--- src/rtl/opb_master_simulink.sv ---
// Single-beat OPB bus master: requests the bus, drives one address/data
// phase, then waits for a slave acknowledge, retry, error or timeout.
// Completion status and any read data are returned to the fabric side.
//
// Handshake: user_req is accepted only while idle (user_busy=0). It is not
// queued. Every accepted request produces exactly one user_done pulse,
// with user_err valid in that cycle. The only exception is a reset, which
// aborts the transfer silently.
module opb_master_simulink #(
  parameter int C_OPB_AWIDTH = 32,
  parameter int C_OPB_DWIDTH = 32,
  parameter int C_MAX_RETRY  = 8,
  parameter int C_WDOG       = 32
) (
  input  logic                      OPB_Clk,
  input  logic                      OPB_Rst,
  output logic                      M_request,
  output logic                      M_busLock,
  output logic                      M_select,
  output logic                      M_RNW,
  output logic [0:3]                M_BE,
  output logic                      M_seqAddr,
  output logic [0:C_OPB_AWIDTH-1]   M_ABus,
  output logic [0:C_OPB_DWIDTH-1]   M_DBus,
  input  logic                      OPB_MGrant,
  input  logic                      OPB_xferAck,
  input  logic                      OPB_errAck,
  input  logic                      OPB_retry,
  input  logic                      OPB_timeout,
  input  logic [0:C_OPB_DWIDTH-1]   OPB_DBus,
  input  logic                      user_req,
  input  logic                      user_rnw,
  input  logic [C_OPB_AWIDTH-1:0]   user_addr,
  input  logic [C_OPB_DWIDTH-1:0]   user_wdata,
  input  logic [3:0]                user_be,
  output logic                      user_busy,
  output logic                      user_done,
  output logic                      user_err,
  output logic [C_OPB_DWIDTH-1:0]   user_rdata,
  output logic [2:0]                dbg_state
);

  typedef enum logic [2:0] {
    S_IDLE    = 3'd0,
    S_REQ     = 3'd1,
    S_XFER    = 3'd2,
    S_BACKOFF = 3'd3,
    S_DONE    = 3'd4
  } state_t;

  localparam logic [7:0] MAX_RETRY = 8'(C_MAX_RETRY);
  localparam logic [7:0] WDOG_LAST = 8'(C_WDOG - 1);

  state_t                  state;
  logic [7:0]              retry_cnt;
  logic [7:0]              wdog;
  logic                    rnw_q;
  logic [C_OPB_AWIDTH-1:0] addr_q;
  logic [C_OPB_DWIDTH-1:0] wdata_q;
  logic [3:0]              be_q;
  logic [7:0]              retry_nxt;

  assign retry_nxt = retry_cnt + 8'd1;
  assign M_busLock = 1'b0;
  assign M_seqAddr = 1'b0;
  assign dbg_state = state;

  // Transfer sequencer. All bus and user outputs are registered here.
  // Bus vectors are cleared whenever M_select falls, so they stay zero while
  // this master does not own the bus.
  always_ff @(posedge OPB_Clk) begin
    if (OPB_Rst) begin
      state      <= S_IDLE;
      retry_cnt  <= '0;
      wdog       <= '0;
      rnw_q      <= 1'b0;
      addr_q     <= '0;
      wdata_q    <= '0;
      be_q       <= '0;
      M_request  <= 1'b0;
      {M_select, M_RNW, M_BE, M_ABus, M_DBus} <= '0;
      user_busy  <= 1'b0;
      user_done  <= 1'b0;
      user_err   <= 1'b0;
      user_rdata <= '0;
    end else begin
      user_done <= 1'b0;
      case (state)
        S_IDLE: begin
          if (user_req) begin
            rnw_q     <= user_rnw;
            addr_q    <= user_addr;
            wdata_q   <= user_wdata;
            be_q      <= user_be;
            retry_cnt <= '0;
            M_request <= 1'b1;
            user_busy <= 1'b1;
            state     <= S_REQ;
          end
        end
        S_REQ: begin
          if (OPB_MGrant) begin
            M_request <= 1'b0;
            M_select  <= 1'b1;
            M_RNW     <= rnw_q;
            M_ABus    <= addr_q;
            M_BE      <= be_q;
            M_DBus    <= rnw_q ? '0 : wdata_q;
            wdog      <= '0;
            state     <= S_XFER;
          end
        end
        S_XFER: begin
          wdog <= wdog + 8'd1;
          if (OPB_xferAck) begin
            // An error acknowledge never updates the read data.
            if (rnw_q && !OPB_errAck) user_rdata <= OPB_DBus;
            user_err  <= OPB_errAck;
            user_done <= 1'b1;
            {M_select, M_RNW, M_BE, M_ABus, M_DBus} <= '0;
            state     <= S_DONE;
          end else if (OPB_retry) begin
            retry_cnt <= retry_nxt;
            {M_select, M_RNW, M_BE, M_ABus, M_DBus} <= '0;
            if (retry_nxt == MAX_RETRY) begin
              user_err  <= 1'b1;
              user_done <= 1'b1;
              state     <= S_DONE;
            end else begin
              state     <= S_BACKOFF;
            end
          end else if (OPB_timeout || wdog == WDOG_LAST) begin
            user_err  <= 1'b1;
            user_done <= 1'b1;
            {M_select, M_RNW, M_BE, M_ABus, M_DBus} <= '0;
            state     <= S_DONE;
          end
        end
        S_BACKOFF: begin
          M_request <= 1'b1;
          state     <= S_REQ;
        end
        S_DONE: begin
          user_busy <= 1'b0;
          state     <= S_IDLE;
        end
        default: state <= S_IDLE;
      endcase
    end
  end

endmodule
--- config.mk ---
export PLATFORM = asap7
export DESIGN_NAME = opb_master_simulink
export DESIGN_NICKNAME = d
export VERILOG_FILES = /design/src/rtl/opb_master_simulink.sv
export SDC_FILE = /design/constraint.sdc
export NUM_CORES = 1
export LEC_CHECK = 0
export BUFFER_PORTS_ARGS = -buffer_cell BUFx2_ASAP7_75t_R
export CORE_ASPECT_RATIO = 0.75
export CORE_MARGIN = 1
export CORE_UTILIZATION = 45
export CORNER = TC
export CTS_BUF_LIST = BUFx4_ASAP7_75t_R
export CTS_CLUSTER_SIZE = 24
export DETAILED_ROUTE_END_ITERATION = 8
export PLACE_DENSITY = 0.83
export SYNTH_ARGS = -nofsm -noshare
export SYNTH_HDL_FRONTEND = slang
export SYNTH_SLANG_ARGS = --single-unit
--- constraint.sdc ---
# times in ps, capacitances in fF
create_clock -name OPB_Clk -period 290 [get_ports OPB_Clk]
set_clock_uncertainty 5 [all_clocks]
set_input_delay 14.5 -clock OPB_Clk [delete_from_list [all_inputs] [get_ports OPB_Clk]]
set_output_delay 14.5 -clock OPB_Clk [all_outputs]
set_load 5 [all_outputs]
==> metrics.csv, run 1 <==
metric,value,unit
ant_nets,0,
io_buffers,217,
ys_ff_latch,194,
crit_fanout,56,
leakage,0.1542,uW
endpoint_kind,flip-flop,
nFillCells,1035,
rsz0062_at_grt,no,
synthXorXnorAreaFrac,0.1379,%
dpl_cell_area,133.5,um^2
drcViolationCount,0,
grt_pass1_wl,4.420,mm
period_share,97.99,%
grt_max_degree,61,
synth_warnings,1,
crit_path_start_kind,flip-flop,
power_density,11990,mW/mm^2
placementRows,51,
drt-pass1-iter-count,4,
cp.arrival,344,ps
detail_route.iter0.violations,251,
critPathKind,flip-flop to flip-flop,
maxCapViolCount,0,
vias,9809,
synthFlopType,DFFHQNx1,
fmaxAchievable,3519,MHz
cts.sinks,194,
outcome,"complete, no violations",
final_cell_mix,"BUFx2, DFFHQNx1, INVx1",
die_width,20.56,um
mostFrequentLayoutCell,BUFx2,
grt_pass1_vias,9020,
viasPerCell,6.632,
dpl.hpwl,1.764,mm
start_util,45.59,%
coreArea,255.0,um^2
cts-htree-levels,4,
synth_compound_area_share,22.97,%
worstMarginPinSlew,119.6,ps
wire_per_inst,2.003,um
gp_congestion,0.5635,
synth_comb_area_leader,compound AO/OA/AOI/OAI gates,
cts_tree,done,
netlist_instances,834,
cts_buffer_depth,2,
grtUsageTotal,10.38,%
vdd_ir_drop_max,3.940,mV
final_area,160.5,um^2
avgSynthCellArea,0.1394,um^2
relSlewSlack,62.61,%
clkSlewWorstSetupHoldPaths,29,ps
final_nets,1475,
hold_class,input pin to flip-flop,
synth_simple_gate_area_share,18.56,%
seq_area_frac_synth,48.65,%
insertion_delay,79,ps
die_y,15.92,um
finalSetupViolations,0,
dieArea,327.4,um^2
required,350,ps
setup-tns-final,0,ps
drt-total-wl,2.962,mm
drive_gt1_share,58.53,%
finish.utilization,62.91,%
cts_buffers,17,
syn2layout_area_growth,37.99,%
synth_fa_ha_area_share,0,%
period_needed,284.2,ps
finalHoldViolations,0,
synthArstFlopShare,0,%
syn_area,116.3,um^2
clock-root-buffer,BUFx4,
n_antenna_cell,0,
slew_viol_final,0,
synth_cell_type_count,33,
grt_overflow,0,
io_pins,220,
## cells in the mapped netlist (all sizes together), types with 3 or more instances
| cell | count | share of area, % |
|---|---|---|
| INV | 126 | 4.8 |
| AND4 | 3 | 0.26 |
| DFFHQN | 194 | 49 |
| AOI21 | 8 | 0.80 |
| AND2 | 75 | 6.2 |
| OAI22 | 69 | 8.7 |
| BUF | 64 | 4.9 |
| AOI211 | 3 | 0.45 |
| OR4 | 5 | 0.44 |
| OA211 | 105 | 11 |
| OAI21 | 5 | 0.50 |
| AO21 | 7 | 0.53 |
| OR3 | 15 | 1.1 |
| OR2 | 3 | 0.23 |
| AND3 | 11 | 0.83 |
| NOR2 | 8 | 0.60 |
| OA21 | 12 | 1.1 |
| NAND2 | 111 | 8.4 |
## worst max-delay path: stages (launching register included)
cell and delay [ps]:
DFFHQNx1 72, BUFx3 30, NAND2x1 11, OR2x2 32, BUFx6f 35, NAND2x1 25
OA211x2 31
## report_power, final
part           internal, uW  switching (uW)  leakage (uW)  total, uW
logic                   264             276         0.108        540
registers               899            59.0        0.0430        958
clock network           139             286       0.00351        425
total                  1300             621         0.154       1920
## sequential cells by signal, indices dropped and copies added, names as in the netlist
signal      count
user_rdata     32
user_done       1
dbg_state       3
M_select        1
user_err        1
wdog            8
M_ABus         32
M_request       1
retry_cnt       8
user_busy       1
M_RNW           1
addr_q         32
wdata_q        32
M_DBus         32
rnw_q           1
M_BE            4
be_q            4
## repair_timing
action	in CTS	in global routing
endpoints found under the setup margin	0	27
resized for setup	0	1
hold endpoints to repair	122	81
hold buffers	233	85
setup buffers	0	4
## stage by stage
stage / hold slack, ps / cells / setup slack, ps / total power (uW)
6_report: 4.399 / 1479 / 5.817 / 1923
5_1_grt: 1.442 / 1479 / 0.7945 / 1976
4_1_cts: -40.65 / 1390 / 4.533 / 1890
3_5_place_dp: 45.31 / 1127 / 14.77 / 1428
3_3_place_gp: 45.14 / 1127 / 17.87 / 1423
2_1_floorplan: 16.59 / 835 / 8.248 / 1351
## kinds of logic (layout without fill, tap and decap cells)
group | Yosys count | in the layout
AOI/OAI and AO/OA | 213 | 213
xor gates and xnor gates | 1 | 1
buffers and inverters | 190 | 732
DFF | 194 | 194
other | 1 | 2
and+or+nand+nor | 235 | 235
## path summary, 6_finish.rpt
path	from	to	slack, ps	cells past startpoint
max reg2reg	dbg_state[1]$_SDFFE_PP0P_	wdata_q[16]$_SDFFE_PP0P_	6	6
min reg2reg	wdata_q[31]$_SDFFE_PP0P_	M_DBus[0]$_SDFFE_PP0P_	61	2
max	dbg_state[1]$_SDFFE_PP0P_	wdata_q[16]$_SDFFE_PP0P_	6	6
min	OPB_Rst	retry_cnt[3]$_SDFFE_PP0P_	4	5
## per-layer routing
metal	vias up	routed length (um)	GRT usage (%)
M1	3829	-	-
M2	5103	1066	23.87
M3	761	1395	19.80
M4	116	385	4.263
M5	0	115	2.759
M6	0	0	0
M7	-	0	0
## cell type report
type | instances | area (um^2) | share of cell area, %
Sequential cell | 194 | 56.57 | 35.26
Multi-Input combinational cell | 449 | 48.45 | 30.20
Timing Repair Buffer | 576 | 43.40 | 27.05
Inverter | 126 | 5.570 | 3.471
Tap cell | 102 | 2.974 | 1.854
Clock buffer | 19 | 1.939 | 1.209
Clock inverter | 11 | 1.458 | 0.9087
Tie cell | 2 | 0.08748 | 0.05452
Power figures use the tool's default switching activity.
==> run 2: changes to the inputs <==
--- a/config.mk
+++ b/config.mk
@@ -8,12 +8,12 @@
 export BUFFER_PORTS_ARGS = -buffer_cell BUFx2_ASAP7_75t_R
 export CORE_ASPECT_RATIO = 0.75
 export CORE_MARGIN = 1
-export CORE_UTILIZATION = 45
+export CORE_UTILIZATION = 40
 export CORNER = TC
 export CTS_BUF_LIST = BUFx4_ASAP7_75t_R
 export CTS_CLUSTER_SIZE = 24
 export DETAILED_ROUTE_END_ITERATION = 8
-export PLACE_DENSITY = 0.83
+export PLACE_DENSITY = 0.76
 export SYNTH_ARGS = -nofsm -noshare
 export SYNTH_HDL_FRONTEND = slang
 export SYNTH_SLANG_ARGS = --single-unit
==> run 2 against run 1 <==
  * The flow now finishes with violations (negative setup slack)
  * First-iteration DRC count is 3.2% lower
  * Clock power is 6.6% higher
  * Largest cell class unchanged
  * Critical path depth is 2 higher
==> metrics.csv, run 2 (synthesized netlist as in run 1, its figures left out) <==
metric,value,unit
outcome,"complete, but fails checks",
violations,negative setup slack,
clock-root-buffer,BUFx4,
coreArea,286.6,um^2
mostFrequentLayoutCell,BUFx2,
grt_use_m4,4.461,%
detail_route.iter0.violations,243,
cts_buffer_depth,2,
hold_path_depth,5,
finalSetupViolations,10,
critPathKind,flip-flop to flip-flop,
dieArea,363.6,um^2
cts_buffers,17,
min_to,wdata_q[12]$_SDFFE_PP0P_,
drt-total-wl,3.026,mm
io_buffers,217,
die_y,16.77,um
maxCapViolCount,0,
use_m3,17.40,%
fmaxAchievable,3410,MHz
hp-start,user_wdata[12],
crit_fanout,28,
vias,9891,
die_width,21.69,um
r2r_slack,-3,ps
final_area,163.9,um^2
insertion_delay,81,ps
route.m4.wl,370,um
period_needed,293.3,ps
n_antenna_cell,0,
final_cell_mix,"BUFx2, DFFHQNx1, INVx1",
endpoint_kind,flip-flop,
syn2layout_area_growth,40.97,%
setup_ws,-3.251,ps
rsz0062_at_grt,yes,
nFillCells,1193,
dpl_cell_area,134.5,um^2
grtUsageTotal,9.211,%
cp.arrival,358,ps
period_share,101.1,%
cts.sinks,194,
grt_max_degree,60,
ant_nets,0,
power_density,12130,mW/mm^2
clkSlewWorstSetupHoldPaths,34,ps
use_m2,21.22,%
slew_viol_final,0,
top_usage_layer,M2,
dpl.hpwl,1.714,mm
wl_m2,1.119,mm
grt_pass1_vias,8946,
start_util,40.57,%
relSlewSlack,63.35,%
drive_gt1_share,59.22,%
drcViolationCount,0,
wire_per_inst,2.023,um
cts_tree,done,
cts-htree-levels,4,
cp_cell_sequence,BUFx3 -> NAND2x2 -> OR2x6 -> BUFx12f -> BUFx12f -> NAND2x1 -> OA211x2 -> BUFx2,
finalHoldViolations,0,
setup-tns-final,-12.30,ps
hold_class,input pin to flip-flop,
viasPerCell,6.612,
grt_pass1_wl,4.384,mm
crit_path_start_kind,flip-flop,
drt-pass1-iter-count,4,
vdd_ir_drop_max,3.699,mV
final_nets,1484,
slowest_delay,69,ps
startpoint,dbg_state[0]$_SDFFE_PP0P_,
worstReg2RegEnd,wdata_q[18]$_SDFFE_PP0P_,
rr_worst_depth,8,
worstMarginPinSlew,117.3,ps
required,354,ps
cpMostUsedCell,BUFx12f,
dr_wl_m3,1.455,mm
placementRows,54,
grt_overflow,0,
gp_congestion,0.5462,
r2r-start,dbg_state[0]$_SDFFE_PP0P_,
critPathSlowestCell,DFFHQNx1,
io_pins,220,
leakage,0.1610,uW
## run 2: worst max-delay path by stage
stage                               end  slack [ps]  cells after the start
6_report       wdata_q[18]$_SDFFE_PP0P_          -3                      8
5_1_grt        wdata_q[18]$_SDFFE_PP0P_          -8                      8
4_1_cts          addr_q[9]$_SDFFE_PP0P_           4                      8
3_5_place_dp    M_DBus[16]$_SDFFE_PP0P_           8                      7
3_3_place_gp    M_DBus[11]$_SDFFE_PP0P_          11                      7
2_1_floorplan    M_DBus[1]$_SDFFE_PP0P_           8                      8
## run 2: worst max-delay path: cells and delay by family, from the launching register on
family | cells | cell delay (ps)
AOI/OAI and AO/OA | 1 | 29
and+or+nand+nor | 3 | 56
buffers and inverters | 4 | 104
DFF | 1 | 69
## run 2: timing repair
| item | in CTS | in global routing |
|---|---|---|
| hold buffers | 234 | 90 |
| endpoints found under the setup margin | 0 | 89 |
| gates resized for setup | 0 | 18 |
| hold endpoints to repair | 116 | 60 |
| setup buffers | 0 | 1 |
## run 2: per-layer routing
metal  up-vias  share of wire (%)
M6           0                  0
M1        3849                  -
M7           -                  0
M3         722                 48
M5           0                2.6
M4         128                 12
M2        5192                 37
## run 2: per-stage QoR
| stage | power, uW | setup slack (ps) | hold slack, ps | std cells | utilization (%) |
|---|---|---|---|---|---|
| 6_report | 1989 | -3.251 | 5.665 | 1496 | 57.19 |
| 5_1_grt | 2043 | -7.735 | 0.3750 | 1496 | 57.19 |
| 4_1_cts | 1936 | 3.839 | -44.93 | 1400 | 54.26 |
| 3_5_place_dp | 1442 | 8.379 | 45.35 | 1134 | 46.93 |
| 3_3_place_gp | 1438 | 11.35 | 45.13 | 1134 | 46.93 |
| 2_1_floorplan | 1351 | 8.248 | 16.59 | 835 | - |
## run 2: power by group
part	total (uW)	leakage, uW	switching [uW]	internal, uW
combinational	579	0.114	286	293
clock	453	0.00399	314	139
sequential	957	0.0430	58.1	898
## run 2: layout make-up
class	instances	area [um^2]	area share [%]
tap	108	3.149	1.921
tie	2	0.08748	0.05337
clock buffer	17	1.735	1.059
sequential	194	56.57	34.51
inverter	126	5.570	3.398
timing repair buffer	585	45.74	27.90
clock inverter	15	2.216	1.352
multi-input combinational	449	48.84	29.80
==> run 3: changes to the inputs <==
--- a/config.mk
+++ b/config.mk
@@ -5,7 +5,7 @@
 export SDC_FILE = /design/constraint.sdc
 export NUM_CORES = 1
 export LEC_CHECK = 0
-export BUFFER_PORTS_ARGS = -buffer_cell BUFx2_ASAP7_75t_R
+export BUFFER_PORTS_ARGS = -buffer_cell BUFx4_ASAP7_75t_R
 export CORE_ASPECT_RATIO = 0.75
 export CORE_MARGIN = 1
 export CORE_UTILIZATION = 40
@@ -14,6 +14,7 @@
 export CTS_CLUSTER_SIZE = 24
 export DETAILED_ROUTE_END_ITERATION = 8
 export PLACE_DENSITY = 0.76
+export SETUP_SLACK_MARGIN = 10.0
 export SYNTH_ARGS = -nofsm -noshare
 export SYNTH_HDL_FRONTEND = slang
 export SYNTH_SLANG_ARGS = --single-unit
==> constraint.sdc (replaced) <==
# times in ps, capacitances in fF
create_clock -name OPB_Clk -period 250 [get_ports OPB_Clk]
set_clock_uncertainty 5 [all_clocks]
set_input_delay 12.5 -clock OPB_Clk [delete_from_list [all_inputs] [get_ports OPB_Clk]]
set_output_delay 12.5 -clock OPB_Clk [all_outputs]
set_load 5 [all_outputs]
==> run 3 against run 2 <==
  * The flow still finishes with violations (negative setup slack)
  * Utilization up 7.0 points
  * Clock-buffer cell count up 2
  * Die area unchanged
  * Sequential share of layout area down 3.7 points
  * Hold slack better by 1.5 ps
  * Worst setup slack worse by 29 ps
  * First-iteration DRC count up 11%
  * Critical path depth unchanged
  * Largest cell class is now non-clock buffers
  * Highest routed layer unchanged
==> metrics.csv, run 3 (synthesized netlist as in run 1, its figures left out) <==
metric,value,unit
finalSetupViolations,184,
finalNonFillerCells,1552,
io_buffers,217,
vdd_ir_drop_max,4.929,mV
route.m4.wl,391,um
grt_max_degree,81,
slew_viol_final,0,
wl_m2,1.253,mm
power_density,13920,mW/mm^2
n_antenna_cell,0,
coreArea,286.6,um^2
worstMarginPinSlew,86.10,ps
endpoint_kind,flip-flop,
dieArea,363.6,um^2
grt_pass1_wl,4.609,mm
cp.arrival,342,ps
cp_cell_sequence,BUFx3 -> BUFx6f -> NAND2x2 -> OR2x6 -> BUFx12f -> BUFx12f -> NAND2x2 -> OA211x2,
leakage,0.1994,uW
setup_ws,-32.42,ps
die_width,21.69,um
wire_per_inst,2.153,um
mostFrequentLayoutCell,BUFx2,
drcViolationCount,0,
required,310,ps
rsz0062_at_grt,yes,
start_util,40.57,%
outcome,"complete, but fails checks",
die_y,16.77,um
cts.sinks,194,
io_pins,220,
cts_buffer_depth,2,
insertion_delay,79,ps
drive_gt1_share,64.89,%
slowest_delay,66,ps
grt_pass1_vias,9181,
clkSlewWorstSetupHoldPaths,33,ps
relSlewSlack,73.10,%
detail_route.iter0.violations,270,
regArea,56.57,um^2
period_needed,282.4,ps
grtUsageTotal,9.735,%
cts_buffers,17,
post-place-cells,1155,
hold_path_depth,4,
viasPerCell,6.582,
fin_hold_ws,7.128,ps
setup-tns-final,-4068,ps
drt-total-wl,3.341,mm
nFillCells,1108,
placementRows,54,
violations,negative setup slack,
finalHoldViolations,0,
cts_tree,done,
dpl.hpwl,1.804,mm
grt_overflow,0,
cts-htree-levels,4,
final_cell_mix,"BUFx2, BUFx4, DFFHQNx1",
drt-pass1-iter-count,3,
vias,10215,
ant_nets,0,
gp_congestion,0.5558,
fmaxAchievable,3541,MHz
maxCapViolCount,0,
critPathKind,flip-flop to flip-flop,
crit_fanout,8,
rr_worst_depth,8,
period_share,113.0,%
dr_wl_m3,1.577,mm
final_nets,1540,
syn2layout_area_growth,58.11,%
hold_class,input pin to flip-flop,
crit_path_start_kind,flip-flop,
multiInputGateArea,51.96,um^2
critPathSlowestCell,DFFHQNx1,
clock-root-buffer,BUFx4,
finish.utilization,64.15,%
run 3: timing repair:
action,4_1_cts,5_1_grt
gates cloned,10,16
resized for setup,51,123
hold endpoints to repair,124,73
pin swaps,28,82
hold buffers,242,73
endpoints found under the setup margin,180,187
setup buffers,9,17
run 3: worst paths after layout:
path	start	end	slack, ps
worst min-delay path	OPB_errAck	user_err$_SDFFE_PP0P_	7
worst min register to register	wdata_q[24]$_SDFFE_PP0P_	M_DBus[7]$_SDFFE_PP0P_	59
worst max-delay path	dbg_state[2]$_SDFFE_PP0P_	addr_q[7]$_SDFFE_PP0P_	-32
worst max register to register	dbg_state[2]$_SDFFE_PP0P_	addr_q[7]$_SDFFE_PP0P_	-32
run 3: report_power, final:
group | total [uW] | internal (uW) | switching, uW | leakage [uW]
combinational | 918 | 519 | 399 | 0.153
clock | 517 | 167 | 350 | 0.00381
sequential | 1120 | 1040 | 82.0 | 0.0430
run 3: critical path: cells and delay by family, from the launching register on:
kind / cells / cell delay (ps)
flops: 1 / 66
compound gates: 1 / 28
simple gates: 3 / 58
buf+inv: 4 / 97
run 3: area by class of cell:
type	count	area share [%]
Clock buffer	19	1.055
Multi-Input combinational cell	449	28.27
Clock inverter	13	1.039
Timing Repair Buffer	641	34.03
Inverter	126	3.077
Tie cell	2	0.04759
Sequential cell	194	30.77
Tap cell	108	1.713
run 3: per-layer routing:
metal  up-vias  share of wire, %  global-route usage, %
M2        5393                38                  22.90
M7           -                 0                      0
M3         737                47                  18.09
M5           0               3.5                  2.673
M1        3961                 -                      -
M6           0                 0                      0
M4         124                12                  4.145
run 3: through the flow:
step                instance area (um^2)  worst slack [ps]  total power (uW)
floorplan                          116.8            -27.50              1573
global placement                   142.9            -15.08              1718
detailed placement                 142.9            -19.59              1722
CTS                                168.4            -20.22              2347
global route                       183.8            -38.37              2624
finish                             183.8            -32.42              2559
